File: config.mk
export PLATFORM = asap7
export DESIGN_NAME = fetch_sequencer
export DESIGN_NICKNAME = d
export VERILOG_FILES = /design/src/rtl/fetch_pkg.sv /design/src/rtl/fetch_word_counter.sv /design/src/rtl/fetch_sequencer.sv
export SDC_FILE = /design/constraint.sdc
export NUM_CORES = 1
export LEC_CHECK = 0
export ABC_AREA = 1
export BUFFER_PORTS_ARGS = -buffer_cell BUFx2_ASAP7_75t_R
export CORE_ASPECT_RATIO = 1.25
export CORE_MARGIN = 1.2
export CORE_UTILIZATION = 42
export CORNER = TC
export DETAILED_ROUTE_END_ITERATION = 8
export MAX_ROUTING_LAYER = M5
export PLACE_DENSITY = 0.65
export SYNTH_ARGS = -nofsm -noshare
export SYNTH_HDL_FRONTEND = slang
export SYNTH_HIERARCHICAL = 1
export SYNTH_MINIMUM_KEEP_SIZE = 0
export SYNTH_SLANG_ARGS = --single-unit
File: constraint.sdc
# times in ps, capacitances in fF
create_clock -name clock -period 960 [get_ports clock]
set_clock_uncertainty 5 [all_clocks]
set_input_delay 0 -clock clock [delete_from_list [all_inputs] [get_ports clock]]
set_output_delay 0 -clock clock [all_outputs]
set_load 2 [all_outputs]
File: src/rtl/fetch_pkg.sv
// Shared definitions for the fetch sequencer: state encoding, default image
// base address, word width and instruction size in bytes.
package fetch_pkg;

   localparam logic [31:0] MEM_START_DEFAULT = 32'h8002_0000;
   localparam int          WORD_W            = 32;
   localparam logic [31:0] INSTR_BYTES       = 32'd4;

   typedef enum logic [2:0] {
      IDLE,
      LOAD_WR,
      LOAD_WAIT,
      READY,
      FETCH_RD,
      FETCH_WAIT,
      HOLD,
      DONE
   } state_t;

endpackage

File: src/rtl/fetch_word_counter.sv
// Saturating count of loaded program words, plus the byte address one past
// the end of the image and a compare of a candidate pc against that address.
module fetch_word_counter
   import fetch_pkg::*;
#(
   parameter logic [31:0] MEM_START = MEM_START_DEFAULT,
   parameter int          CNT_W     = 16
) (
   input  logic              clock,
   input  logic              reset,
   input  logic              inc,
   input  logic [WORD_W-1:0] cmp_addr,
   output logic [CNT_W-1:0]  count,
   output logic              saturated,
   output logic [WORD_W-1:0] end_addr,
   output logic              at_end
);

   logic [CNT_W-1:0] count_q;

   // Word counter: advances once per completed load write, sticks at all-ones.
   always_ff @(posedge clock or posedge reset) begin
      // NOTE: sequential state uses non-blocking assignments so every register
      // samples pre-edge values regardless of statement or block order.
      if (reset) begin
         count_q <= '0;
      end else if (inc && !saturated) begin
         count_q <= count_q + 1'b1;
      end
   end

   // End-of-image address and compare against the candidate next pc.
   always_comb begin
      count     = count_q;
      saturated = &count_q;
      end_addr  = MEM_START + 32'(count_q) * INSTR_BYTES;
      at_end    = (cmp_addr == end_addr);
   end

endmodule

File: src/rtl/fetch_sequencer.sv
// Program loader and sequential instruction fetcher sharing one memory port.
// Words streamed on load_* are written from MEM_START upward; start then
// reads them back one at a time and hands each to the decoder.
// Optional feature macro: FETCH_REDIRECT_EN adds redirect_valid/redirect_pc,
// letting the decoder replace pc+4 at handshake time.
module fetch_sequencer
   import fetch_pkg::*;
#(
   parameter logic [31:0] MEM_START = MEM_START_DEFAULT,
   parameter int          CNT_W     = 16
) (
   input  logic              clock,
   input  logic              reset,
   input  logic              load_valid,
   input  logic [WORD_W-1:0] load_data,
   input  logic              load_last,
   output logic              load_ready,
   input  logic              start,
   output logic [WORD_W-1:0] mem_address,
   output logic [WORD_W-1:0] mem_data_in,
   output logic              mem_read_write,
   output logic              mem_enable,
   input  logic [WORD_W-1:0] mem_data_out,
   input  logic              mem_busy,
`ifdef FETCH_REDIRECT_EN
   input  logic              redirect_valid,
   input  logic [WORD_W-1:0] redirect_pc,
`endif
   output logic [WORD_W-1:0] instr,
   output logic              instr_valid,
   input  logic              instr_ready,
   output logic [WORD_W-1:0] pc,
   output logic [CNT_W-1:0]  word_count,
   output logic              done
);

   state_t            state, state_nx;
   logic [WORD_W-1:0] pc_nx;
   logic [WORD_W-1:0] pc_inc;
   logic [WORD_W-1:0] load_addr_q;
   logic [WORD_W-1:0] load_data_q;
   logic              load_last_q;
   logic              capture_load;
   logic              capture_instr;
   logic              cnt_inc;
   logic              saturated;
   logic              at_end;
   logic [WORD_W-1:0] end_addr;
   logic [WORD_W-1:0] hold_pc;
   logic              hold_end;

   fetch_word_counter #(
      .MEM_START (MEM_START),
      .CNT_W     (CNT_W)
   ) u_counter (
      .clock     (clock),
      .reset     (reset),
      .inc       (cnt_inc),
      .cmp_addr  (pc_inc),
      .count     (word_count),
      .saturated (saturated),
      .end_addr  (end_addr),
      .at_end    (at_end)
   );

   assign pc_inc = pc + INSTR_BYTES;

`ifdef FETCH_REDIRECT_EN
   // Handshake target: a redirect overrides pc+4; leaving the image ends the pass.
   always_comb begin
      hold_pc  = redirect_valid ? redirect_pc : pc_inc;
      hold_end = redirect_valid ? !((redirect_pc >= MEM_START) && (redirect_pc < end_addr))
                                : at_end;
   end
`else
   // Handshake target: strictly sequential fetch.
   always_comb begin
      hold_pc  = pc_inc;
      hold_end = at_end;
   end
`endif

   // Next-state and register-enable decode.
   always_comb begin
      // NOTE: every signal gets a default before the case so no path can
      // leave it unassigned and infer a latch.
      state_nx      = state;
      pc_nx         = pc;
      capture_load  = 1'b0;
      capture_instr = 1'b0;
      cnt_inc       = 1'b0;
      case (state)
         IDLE: begin
            if (load_valid) begin
               if (saturated) begin
                  // Image full: accept and drop, but still honour the last flag.
                  if (load_last) state_nx = READY;
               end else begin
                  capture_load = 1'b1;
                  state_nx     = LOAD_WR;
               end
            end
         end
         LOAD_WR: begin
            if (!mem_busy) state_nx = LOAD_WAIT;
         end
         LOAD_WAIT: begin
            if (!mem_busy) begin
               cnt_inc  = 1'b1;
               state_nx = load_last_q ? READY : IDLE;
            end
         end
         READY, DONE: begin
            if (start) begin
               pc_nx    = MEM_START;
               state_nx = (word_count == '0) ? DONE : FETCH_RD;
            end
         end
         FETCH_RD: begin
            if (!mem_busy) state_nx = FETCH_WAIT;
         end
         FETCH_WAIT: begin
            if (!mem_busy) begin
               capture_instr = 1'b1;
               state_nx      = HOLD;
            end
         end
         HOLD: begin
            if (instr_ready) begin
               pc_nx    = hold_pc;
               state_nx = hold_end ? DONE : FETCH_RD;
            end
         end
         default: state_nx = IDLE;
      endcase
   end

   // State, pc, fetched instruction and latched load word.
   always_ff @(posedge clock or posedge reset) begin
      if (reset) begin
         state       <= IDLE;
         pc          <= MEM_START;
         instr       <= '0;
         load_addr_q <= MEM_START;
         load_data_q <= '0;
         load_last_q <= 1'b0;
      end else begin
         state <= state_nx;
         pc    <= pc_nx;
         if (capture_instr) instr <= mem_data_out;
         if (capture_load) begin
            load_addr_q <= end_addr;
            load_data_q <= load_data;
            load_last_q <= load_last;
         end
      end
   end

   // Outputs decoded from state; load_ready also drops while reset is held.
   always_comb begin
      load_ready     = (state == IDLE) && !reset;
      mem_enable     = (state == LOAD_WR) || (state == FETCH_RD);
      mem_read_write = (state != LOAD_WR);
      mem_address    = ((state == LOAD_WR) || (state == LOAD_WAIT)) ? load_addr_q : pc;
      mem_data_in    = load_data_q;
      instr_valid    = (state == HOLD);
      done           = (state == DONE);
   end

endmodule

# --- Word-level counts from Yosys, hierarchy flattened ---
# Cells that the tools add are included.
word_totals:
  reg_bits: 148
  inputBits: 71
  output_inout_bits: 149
  word_cells: 63
op_classes:
  add_sub_neg: 3
  n_eq_ne: 17
  n_mux: 23
  reduce_logical: 13
ops:
  columns: ["op", "n"]
  rows:
  - ["$mux 32", 3]
  - ["$pmux 32 s2", 1]
  - ["$add 32x18->32 const A", 1]
  - ["$add 32x3->32 const B", 1]
  - ["$eq 32x32->1", 1]
  - ["$mux 3", 9]
  - ["$pmux 3 s7", 1]
  - ["$add 16x1->16 const B", 1]
  - ["$logic_not 16->1", 1]
  - ["$reduce_and 16->1", 1]
  - ["$eq 3x3->1 const B", 4]
  - ["$ne 2x2->1 const B", 6]
  - ["$reduce_and 8->1", 1]
  - ["$eq 3x2->1 const B", 2]
  - ["$mux 1", 6]
  - ["$mux 2", 3]
  - ["$eq 3x1->1 const B", 1]
  - ["$logic_not 3->1", 1]
  - ["$ne 3x1->1 const B", 1]
  - ["$ne 3x3->1 const B", 1]
  - ["$reduce_and 3->1", 1]
  - ["$logic_and 1x1->1", 2]
  - ["$logic_not 1->1", 2]
  - ["$logic_or 1x1->1", 2]
  - ["other kinds (3)", 3]

# --- Logic depth before layout (Yosys ltp) ---
# Gate-level depths: netlist of run 1.
logic_depth:
  depth_word: 5
  mapped_depth: 19
  mapped_depth_nobuf: 19

# --- Hierarchy ---
# The synthesis of run 1 kept the hierarchy.
modules_own_cells:
  columns: ["mod", "n_inst", "cells_per_inst", "area_each_um2", "seq_area_each_um2"]
  rows:
  - ["fetch_sequencer", 1, 793, 107.119, 49.280]
  - ["fetch_word_counter", 1, 191, 22.774, 6.065]

# --- Least setup slack after synthesis of run 1 ---
# No wires, ideal clock.
synth_timing:
  path_type: "in2out"
  start: "input port reset"
  end: "output port load_ready"
  t_arrival_ps: 474.5
  t_required_ps: 955.0
  setup_slack_ps: 480.5
  cell_stages: 2
  n_path_buf: 0
  cell_sequence: "INVx1 AND3x1"
synth_between:
  elab_chain_cells: 2
synth_rtl:
  columns: ["element", "line", "rtl"]
  rows:
  - ["from (decl)", "fetch_sequencer.sv:13", "input logic reset,"]
  - ["$logic_not 1->1", "fetch_sequencer.sv:161", "load_ready = (state == IDLE) && !reset;"]
  - ["$logic_and 1x1->1", "fetch_sequencer.sv:161", null]
  - ["to (decl)", "fetch_sequencer.sv:17", "output logic load_ready,"]
# Every way passes these cells.

# --- Worst setup path after layout of run 1 ---
layout_timing:
  start: "register u_counter.count_q[1], in the netlist u_counter/count[1]"
  end: "register load_data_q[2], in the netlist mem_data_in[2]"
layout_between:
  elab_chain_cells: 4
layout_rtl:
  columns: ["element", "line", "rtl"]
  rows:
  - ["from (decl)", "fetch_word_counter.sv:19", "logic [CNT_W-1:0] count_q;"]
  - ["from (signal assigned)", "fetch_word_counter.sv:28", "count_q <= count_q + 1'b1;"]
  - ["$reduce_and 16->1", "fetch_word_counter.sv:35", "saturated = &count_q;"]
  - ["named net saturated", "fetch_sequencer.sv:46", "logic saturated;"]
  - ["$mux 1", "fetch_sequencer.sv:95", "if (saturated) begin"]
  - ["$mux 1", "fetch_sequencer.sv:94", "if (load_valid) begin"]
  - ["$mux 1", "fetch_sequencer.sv:92", "case (state)"]
  - ["to (signal assigned)", "fetch_sequencer.sv:153", "load_data_q <= load_data;"]
  - ["to (decl)", "fetch_sequencer.sv:41", "logic [WORD_W-1:0] load_data_q;"]
# The timed path passes the listed nets, and every way through them passes these cells.
# A chain may end at the register's enable or synchronous reset.

==> results.md, run 1 <==
* Status: finished clean
* Worst Path Arrival at between 600 and 700 ps
* Register bit count reported by yosys at roughly 150
* DRC at 0
* Fin Setup TNS at 0 ps
* Worst-path clk slew at 19 ps
* Placed Cells at roughly 1400
* Critical Path, Cell by Cell: NOR2x2 -> NAND3x2 -> NOR2x2 -> NAND2x1 -> INVx1 -> INVx1 -> AND3x4 -> BUFx3 -> NOR2x1 -> AO21x1 -> BUFx2
* Final ANT Viol Nets at 0
* Worst hold stages at 7
* Asr flop ratio synth at 100.0%
* Vias at about 11000
* Fmax at between 1.5 and 2 GHz
* Largest net degree at the start of global routing at 96
* Most frequent cells in the layout: BUFx2 (565), NOR2x1 (214), INVx1 (152), TIEHIx1 (147), DFFASRHQNx1 (146)
* DRT Pass-1 Iters at 4
* DRT iter0 DRCs at around 190
* Max Transition Viols Final at 0
* Avg Cell Area, Syn at about 0.13 um^2
* Number of library cell types mapped by synthesis at 37
* Gate Count Post-Synth at ~980
* Share of layout cells above drive strength 1 at approximately two fifths
* Worst-Skew Late Latency at 86 ps
* Max IR drop VDD at about 2600 uV
* Mapped Area at 129.9 um^2
* Post-synthesis xor/xnor area fraction at 4.445%
* CP Max Fanout at 95
* Fin. Hold Viols at 0
* Routed len/inst at approximately 1.9 um
* Core Region at 304.4 um^2
* Worst path max stage delay at about 110 ps
* Synth Flop Type: DFFASRHQNx1
* Die area at 399.9 um^2
* Max clock buf depth at 2
* Gr ovfl total at 0
* Tot GR Track Use at about an eighth
* Yosys warnings at 33
* Delay-heaviest family, CP: simple AND/OR/NAND/NOR gates
* Post-Layout Cell Count at 1822
* Pin slew with the least headroom to its limit at around 240 ps
* Commonest non-fill, non-tap cell in the layout: BUFx2
* Post-layout nets at between 1500 and 2000
* HP Class: in -> reg
* Global-route wire length before repair at approximately 5000 um
* Final critical-path required period at 558.0 ps
* Largest family of logic cells by synthesized area: simple AND/OR/NAND/NOR gates
* Reg2reg path depth at 11
* Max cap viols at 0
* Number of global-route vias before repair at around 10000
* Vias/cell at between 5 and 6
* Row count at 72
* Critical Path Stages at 11
* Final worst slack at 402.0 ps
* Adder-cell share of the synthesized area at 0%
* PwrDens at between 5000 and 6000 nW/um^2
* Sequential cell area fraction in the yosys report at 42.61%
* Worst Path Class, Setup: reg -> reg
* Slowest CP cell: AND3x4
* Placed inst area at ~150 um^2
* Post-route cell area at 181.7 um^2
* Setup slack at placement at about 430 ps
* # setup viols final at 0
* Crit path capture type: flop
* Drt total wl at roughly 3400 um
* ANT cells at 0
* Compound-Gate Fraction of Synth Area at approximately 16%
* Die width at 18.13 um
* Unrepaired setup endpoints after global routing: no
* Slew Limit Headroom at approximately a quarter
* Final Cycle Share at about three fifths
* I/O pin count at 220
* Simple-gate area share of the yosys netlist at 26.32%
* Static leakage at ~140 nW
* CTS Sinks at 146
* Port bufs at roughly 220
* Initial core utilization at a little over two fifths
* Critical Path RT at approximately 1000 ps
* DP HPWL at around 2300 um
* Crit path launch type: flop
* H-tree depth at 4
* CTS buffer count at 17
* Postcts setup bufs at 0
* GP Congestion at around 0.6
* Root buffer cell: BUFx4
* Synth-to-Final Area Change at 39.85%
* Die height at 22.06 um
* Worst Path Buf+Inv at 4
* CTS tree: done
-- Yosys cell counts, drive strengths merged, types with 3 or more instances --
cell type	instances	share of area, %
AO21	133	9.0
AOI21	17	1.5
AND2	21	1.5
DFFASRHQN	146	43
NOR2	222	15
OAI22	6	0.67
OAI21	29	2.6
INV	161	5.5
XNOR2	3	0.37
NAND3	8	1.1
NOR3	4	0.49
OR3	4	0.27
OR2	6	0.40
BUF	68	5.2
XOR2	33	4.1
NAND2	88	6.2
AND3	13	1.1
AO22	11	1.2
-- worst register-to-register path, stage by stage, from the launching register on --
cell and delay, ps:
DFFASRHQNx1 82, NOR2x2 29, NAND3x2 34, NOR2x2 36
NAND2x1 40, INVx1 26, INVx1 15, AND3x4 105
BUFx3 109, NOR2x1 25, AO21x1 25, BUFx2 19
-- kinds of logic (layout without fill, tap and decap cells) --
family | Yosys count | in the layout
compound gates | 202 | 202
xor+xnor | 36 | 36
buf+inv | 229 | 762
flops | 146 | 146
other cells | 4 | 165
simple gates | 367 | 367
-- worst paths after layout --
kind                                                start                         endpoint  slack (ps)
max                        u_counter/count[1]$_DFFE_PP0P_       mem_data_in[2]$_DFFE_PP0P_         402
min                                         load_data[24]      mem_data_in[24]$_DFFE_PP0P_          11
max reg2reg                u_counter/count[1]$_DFFE_PP0P_       mem_data_in[2]$_DFFE_PP0P_         402
min reg2reg                            pc[11]$_DFFE_PP0P_               pc[11]$_DFFE_PP0P_          63
max in group asynchronous                           reset      load_addr_q[31]$_DFFE_PP1P_         826
min in group asynchronous                           reset  u_counter/count[10]$_DFFE_PP0P_          14
-- metrics by stage --
| step | util (%) | hold slack (ps) | total power, mW |
|---|---|---|---|
| after floorplan | - | 2.201 | 0.5933 |
| after global placement | 49.47 | 19.58 | 0.6771 |
| after detailed placement | 49.47 | 19.91 | 0.6798 |
| after CTS | 58.45 | -23.64 | 0.9243 |
| after global routing | 59.67 | 5.559 | 0.9671 |
| final | 59.67 | 10.96 | 0.9340 |
-- power breakdown --
part,internal (mW),switching (mW)
Combinational,0.221,0.205
Clock,0.0959,0.0790
Sequential,0.267,0.0657
-- final cells by class --
class / instances / area, um^2
Sequential cell: 146 / 55.35
Tie cell: 165 / 7.217
Multi-Input combinational cell: 605 / 60.40
Clock inverter: 11 / 1.516
Inverter: 161 / 7.217
Timing Repair Buffer: 569 / 41.60
Fill cell: 1577 / 122.8
Tap cell: 144 / 4.199
Clock buffer: 21 / 4.155
-- state kept, by name, indices dropped and copies added (netlist names) --
register,count
instr,32
load_last_q,1
mem_data_in,32
u_counter/count,16
load_addr_q,32
state,3
pc,30
-- repair_timing --
item / 4_1_cts / 5_1_grt
hold buffers: 297 / 51
gates resized for setup: 0 / 0
endpoints found under the hold margin: 158 / 26
setup endpoints to repair: 0 / 0
-- metal layers --
metal / vias up / track usage (%) / routed length (um)
M1: 4183 / - / -
M2: 5762 / 20.82 / 1217
M3: 575 / 21.42 / 1767
M4: 131 / 2.992 / 288
M5: 0 / 2.804 / 113
M6: 0 / - / 0
M7: - / - / 0
Power figures use the tool's default switching activity.
==> run 2, diff against run 1 <==
- ABC_AREA: 1 -> 0
- PLACE_DENSITY: 0.65 -> 0.66
- clock period: 960 -> 532 ps (I/O delays scaled with it)
==> results.md, run 2 <==
* Unrepaired setup endpoints after global routing: yes
* Gr ovfl total at 0
* Vias/cell at 6.202
* Crit path capture type: flop
* Gate Count Post-Synth at 875
* HP Class: in -> reg
* Sequential cell area fraction in the yosys report at around 46%
* Synth area leaders: DFFASRHQNx1 (46%), OA21x2 (12%), NAND2x1 (9.8%), BUFx2 (4.6%), INVx1 (4.5%)
* Synth Flop Type: DFFASRHQNx1
* Final worst slack at -9.935 ps
* Max cap viols at 0
* Final ANT Viol Nets at 0
* Drt total wl at around 3400 um
* Worst Setup SP: pc[2]$_DFFE_PP0P_
* Crit path launch type: flop
* DRC at 0
* CTS Sinks at between 100 and 150
* M3 global-route usage at 21.37%
* Initial core utilization at 42.90%
* H-tree depth at 4
* Post-synth top cells: DFFASRHQNx1 (146), OA21x2 (143), NAND2x1 (135)
* Fmax at roughly 1.8 GHz
* Status: finished, violations left
* Clk pwr share at 25.4%
* Row count at 69
* Share of the synthesized area in the top cell type at roughly 46%
* CTS tree: done
* Most frequent CP cell: OR4x1
* Slew Limit Headroom at between 30 and 40%
* Post-Layout Cell Count at 1730
* Fin. Hold Viols at 0
* Global-route wire length before repair at 4952 um
* DRT iter0 DRCs at ~270
* Final Cycle Share at 101.9%
* ANT cells at 0
* CP Max Fanout at 6
* Asr flop ratio synth at 100.0%
* Worst-Skew Late Latency at ~86 ps
* CP endpoint: state[1]$_DFFE_PP0P_
* Worst hold stages at 7
* Mapped Area at roughly 120 um^2
* Worst Path Class, Setup: reg -> reg
* CTS buffer count at 17
* Tot GR Track Use at between 10% and 20%
* Commonest non-fill, non-tap cell in the layout: BUFx2
* DRT Pass-1 Iters at 4
* # setup viols final at 2
* Worst path max stage delay at roughly 60 ps
* Die area at 375.4 um^2
* Layout fillers at about 1300
* Core Region at 281.7 um^2
* Failing checks: negative setup slack
* GP Congestion at approximately 0.6
* Critical Path, Cell by Cell: OR4x1 -> OR4x1 -> OR3x2 -> BUFx6f -> OR2x2 -> XNOR2x2 -> OR4x1 -> OR4x1 -> NOR2x1 -> AND4x1 -> NAND2x1 -> OA211x2 -> AOI211x1 -> NOR3x1 -> AOI22x1
* Comb power frac at about two fifths
* Sw Share at 35.30%
* Synth-to-Final Area Change at 45.71%
* Min-delay src: mem_busy
* Count leader, synth: DFFASRHQNx1
* Placed Cells at ~1400
* Number of global-route vias before repair at between 9000 and 10000
* Die width at 17.57 um
* Port bufs at ~220
* Critical Path RT at approximately 600 ps
* Max IR drop VDD at 2580 uV
* DP HPWL at approximately 2000 um
* Seq pwr share at between 30% and 40%
* Number of library cell types mapped by synthesis at 30
* Largest net degree at the start of global routing at 85
* Static leakage at 150.0 nW
* FF-to-FF End: state[1]$_DFFE_PP0P_
* Max Transition Viols Final at 0
* Final Util at a little over three fifths
* Slowest CP cell: DFFASRHQNx1
* Vias at around 11000
* Routed len/inst at a little under 2 um
* Final critical-path required period at roughly 540 ps
* Biggest area consumer among synthesized cells: DFFASRHQNx1
* Post-layout nets at roughly 1700
* Root buffer cell: BUFx4
* Reg2reg path depth at 15
* P_int at between 0.7 and 0.8 mW
* Register bit count reported by yosys at ~150
* Worst-path clk slew at around 16 ps
* Yosys warnings at 33
* FF-to-FF Start: pc[2]$_DFFE_PP0P_
* Die height at 21.37 um
* Switch Pwr at roughly 0.43 mW
* Most frequent cells in the layout: BUFx2 (559), TIEHIx1 (147), DFFASRHQNx1 (146), OA21x2 (143), NAND2x1 (135)
* GR Util M2 at approximately a fifth
* Share of layout cells above drive strength 1 at 53.27%
* Max clock buf depth at 2
* I/O pin count at between 200 and 250
* Flop2flop setup slack at -10 ps
* Busiest grt layer: M3
* Avg Cell Area, Syn at 0.1381 um^2
* Pin slew with the least headroom to its limit at between 200 and 250 ps
* PwrDens at ~7000 nW/um^2
* M4 usage at ~5.0%
* Worst Path Arrival at between 500 and 600 ps
run 2: cell count changes after synthesis, moves of 12 or more:
cell,previous run,this run
NAND2x1,83,135
OR3x1,4,30
BUFx3,13,1
INVx1,153,124
BUFx2,42,76
XNOR2x2,3,31
XOR2x2,33,17
NOR2x1,214,20
AND2x2,20,7
OA21x2,0,143
OR4x1,1,24
AO21x1,133,30
run 2: cells by family (layout without fill, tap and decap cells):
group,Yosys count,count (layout),share of synthesized area [%]
xor gates and xnor gates,50,50,6.659
AOI/OAI and AO/OA,218,218,18.83
buffers and inverters,205,761,9.627
and+or+nand+nor,252,252,18.94
other,4,165,0.1448
DFF,146,146,45.80
run 2: power groups by stage:
stage	combinational (mW)	clock, mW	sequential (mW)
2_1_floorplan	0.312	0	0.399
3_3_place_gp	0.409	0	0.406
3_5_place_dp	0.411	0	0.406
4_1_cts	0.483	0.314	0.401
5_1_grt	0.533	0.325	0.408
6_report	0.511	0.312	0.405
run 2: critical path: cells and delay by family, from the launching register on:
family                 cells  cell delay [ps]
flip-flops                 1               61
AO/OA/AOI/OAI              3               73
XOR/XNOR                   1               26
AND/OR/NAND/NOR           10              326
buffers and inverters      1               24
run 2: worst min-delay path by stage:
| stage | to | slack, ps |
|---|---|---|
| 6_report | u_counter/count[0]$_DFFE_PP0P_ | 4 |
| 3_5_place_dp | mem_data_in[29]$_DFFE_PP0P_ | 22 |
| 5_1_grt | load_addr_q[17]$_DFFE_PP1P_ | 2 |
| 2_1_floorplan | pc[6]$_DFFE_PP0P_ | 5 |
| 4_1_cts | instr[16]$_DFFE_PP0P_ | -22 |
| 3_3_place_gp | instr[14]$_DFFE_PP0P_ | 22 |
run 2: final cells by class:
cell class | count | area, um^2 | area share (%)
clock buffer | 22 | 4.330 | 2.459
clock inverter | 10 | 0.8602 | 0.4885
inverter | 124 | 5.468 | 3.105
multi-input combinational | 520 | 53.70 | 30.49
sequential | 146 | 55.35 | 31.43
tap | 138 | 4.024 | 2.285
tie | 165 | 7.217 | 4.098
timing repair buffer | 605 | 45.15 | 25.64
run 2: per-layer routing:
layer	up-vias	routed length (um)
M4	142	426
M6	0	0
M3	777	1710
M2	5781	1114
M5	0	120
M7	-	0
M1	4029	-
run 2: what timing repair did:
action / 4_1_cts / 5_1_grt
endpoints found under the hold margin: 163 / 33
pin swaps: 5 / 0
hold buffers: 277 / 66
setup buffers: 0 / 4
setup endpoints to repair: 2 / 2
run 2: through the flow:
| step | hold slack (ps) | setup WS (ps) | power (mW) | instance area (um^2) | setup TNS (ps) |
|---|---|---|---|---|---|
| 2_1_floorplan | 5.078 | -54.10 | 0.7101 | 127.9 | -107.7 |
| 3_3_place_gp | 22.08 | -12.13 | 0.8146 | 145.4 | -23.60 |
| 3_5_place_dp | 22.32 | -14.11 | 0.8173 | 145.4 | -27.59 |
| 4_1_cts | -22.34 | -13.66 | 1.198 | 170.9 | -26.98 |
| 5_1_grt | 2.287 | -25.65 | 1.265 | 176.1 | -51.13 |
| 6_report | 4.374 | -9.935 | 1.228 | 176.1 | -19.43 |
==> run 3, diff against run 2 <==
- ABC_AREA: 0 -> not set
- CELL_PAD_IN_SITES_DETAIL_PLACEMENT: not set -> 0
- CELL_PAD_IN_SITES_GLOBAL_PLACEMENT: not set -> 1
- PLACE_DENSITY: 0.66 -> not set
- PLACE_DENSITY_LB_ADDON: not set -> 0.1
==> results.md, run 3 (synthesis results as in run 2) <==
* Number of global-route vias before repair at 9443
* Critical Path RT at between 500 and 600 ps
* Global-route wire length before repair at approximately 4700 um
* Crit path capture type: flop
* Fmax at 1.854 GHz
* DP HPWL at between 2000 and 2500 um
* Final worst slack at -7.308 ps
* Crit path launch type: flop
* Drt total wl at roughly 3100 um
* DR WL M4 at about 330 um
* Synth-to-Final Area Change at 45.31%
* Tot GR Track Use at 12.70%
* Vias/cell at ~6.0
* Post-layout nets at between 1500 and 2000
* Final Cycle Share at 101.4%
* Worst Setup SP: pc[3]$_DFFE_PP0P_
* Fin Setup TNS at -9.747 ps
* Root buffer cell: BUFx4
* Register area at ~55 um^2
* Fin. Hold Viols at 0
* Max cap viols at 0
* I/O pin count at 220
* Min-delay src: start
* Unrepaired setup endpoints after global routing: yes
* Final Util at approximately 62%
* Failing checks: negative setup slack
* Final ANT Viol Nets at 0
* Post-route cell area at approximately 180 um^2
* Slew Limit Headroom at 37.51%
* Worst-Skew Late Latency at 85 ps
* Worst-path clk slew at 16 ps
* Critical Path, Cell by Cell: OR4x1 -> OR4x1 -> OR3x2 -> BUFx6f -> BUFx6f -> OR4x1 -> XNOR2x2 -> OR4x1 -> NOR2x1 -> AND4x1 -> NAND2x1 -> OA211x2 -> AOI211x1 -> NOR3x1 -> AOI22x1
* Most frequent cells in the layout: BUFx2 (560), TIEHIx1 (147), DFFASRHQNx1 (146), OA21x2 (143), NAND2x1 (135)
* Row count at 69
* WHS at around 6.4 ps
* M3 WL post-DR at 1561 um
* H-tree depth at 4
* Setup slack at placement at -8.214 ps
* Worst path max stage delay at 63 ps
* PwrDens at 6784 nW/um^2
* Commonest non-fill, non-tap cell in the layout: BUFx2
* Routed len/inst at approximately 1.8 um
* DRC at 0
* # setup viols final at 2
* CTS buffer count at 17
* Static leakage at 149.7 nW
* Max clock buf depth at 2
* Total power at 1.191 mW
* Post-Layout Cell Count at 1728
* FF-to-FF Start: pc[3]$_DFFE_PP0P_
* Area of the multi-input gates at between 50 and 60 um^2
* Final critical-path required period at about 540 ps
* Placed inst area at ~150 um^2
* Share of layout cells above drive strength 1 at between 50% and 60%
* ANT cells at 0
* HP Class: in -> reg
* Gr ovfl total at 0
* Core Region at between 200 and 300 um^2
* Layout fillers at 1480
* Port bufs at around 220
* Worst Path Arrival at 592 ps
* Delay-heaviest family, CP: simple AND/OR/NAND/NOR gates
* CTS tree: done
* Status: finished, violations left
* Vias at between 10000 and 15000
* Worst Path Class, Setup: reg -> reg
* CTS Sinks at 146
* Die width at ~18 um
* Max IR drop VDD at between 2000 and 3000 uV
* CP Max Fanout at 6
* GP Congestion at 0.5996
* Die height at 21.37 um
* Initial core utilization at between 40% and 50%
* Max Transition Viols Final at 0
* Slowest CP cell: DFFASRHQNx1
* Placed Cells at between 1000 and 1500
* Worst Path Buf+Inv at 2
* DRT iter0 DRCs at a little under 200
* # resized after CTS at 0
* Die area at roughly 380 um^2
* Most frequent CP cell: OR4x1
* DRT Pass-1 Iters at 3
* DRT M2 WL at between 1000 and 1500 um
* Pin slew with the least headroom to its limit at between 150 and 200 ps
* Largest net degree at the start of global routing at a little over 90
-- run 3: changes by cell type in the layout (fill, tap and decap cells not counted) --
| cell | delta |
|---|---|
| BUFx6f | +1 |
| INVx5 | -1 |
| BUFx2 | +1 |
| BUFx10 | -1 |
| INVx6 | -1 |
| INVx4 | -1 |
| BUFx8 | -2 |
| INVx3 | +1 |
| BUFx3 | +1 |
-- run 3: final timing paths --
path / to / slack [ps] / cells past startpoint
min reg2reg: pc[30]$_DFFE_PP0P_ / 56 / 1
max: state[0]$_DFFE_PP0P_ / -7 / 15
max in group asynchronous: load_addr_q[31]$_DFFE_PP1P_ / 377 / 7
max reg2reg: state[0]$_DFFE_PP0P_ / -7 / 15
min in group asynchronous: u_counter/count[1]$_DFFE_PP0P_ / 16 / 6
min: state[1]$_DFFE_PP0P_ / 6 / 7
-- run 3: area by class of cell --
cell class / count / share of cell area [%]
inverter: 124 / 3.113
tie: 165 / 4.110
tap: 138 / 2.291
multi-input combinational: 520 / 30.58
timing repair buffer: 604 / 25.66
sequential: 146 / 31.52
clock buffer: 23 / 2.374
clock inverter: 8 / 0.3570
-- run 3: what timing repair did --
item                                   4_1_cts  5_1_grt
pin swaps                                   10        1
hold buffers                               279       61
endpoints found under the hold margin      131       31
setup buffers                                2        2
setup endpoints to repair                    2        2
-- run 3: routing by layer --
| layer | up-vias | share of wire, % | global-route usage (%) |
|---|---|---|---|
| M4 | 127 | 11 | 4.691 |
| M1 | 4027 | - | - |
| M7 | - | 0 | - |
| M6 | 0 | 0 | - |
| M3 | 574 | 50 | 19.30 |
| M5 | 0 | 3.5 | 2.661 |
| M2 | 5621 | 36 | 21.27 |
-- run 3: tightest hold or removal path, stage by stage --
cell      delay, ps
BUFx2            14
BUFx2            16
BUFx2            16
BUFx2            18
AOI211x1         16
NOR3x1           16
AOI22x1          12
-- run 3: power by group --
group	internal (mW)	switching (mW)	leakage (nW)
registers	0.348	0.0490	26.6
clock network	0.165	0.128	6.78
logic	0.268	0.233	116
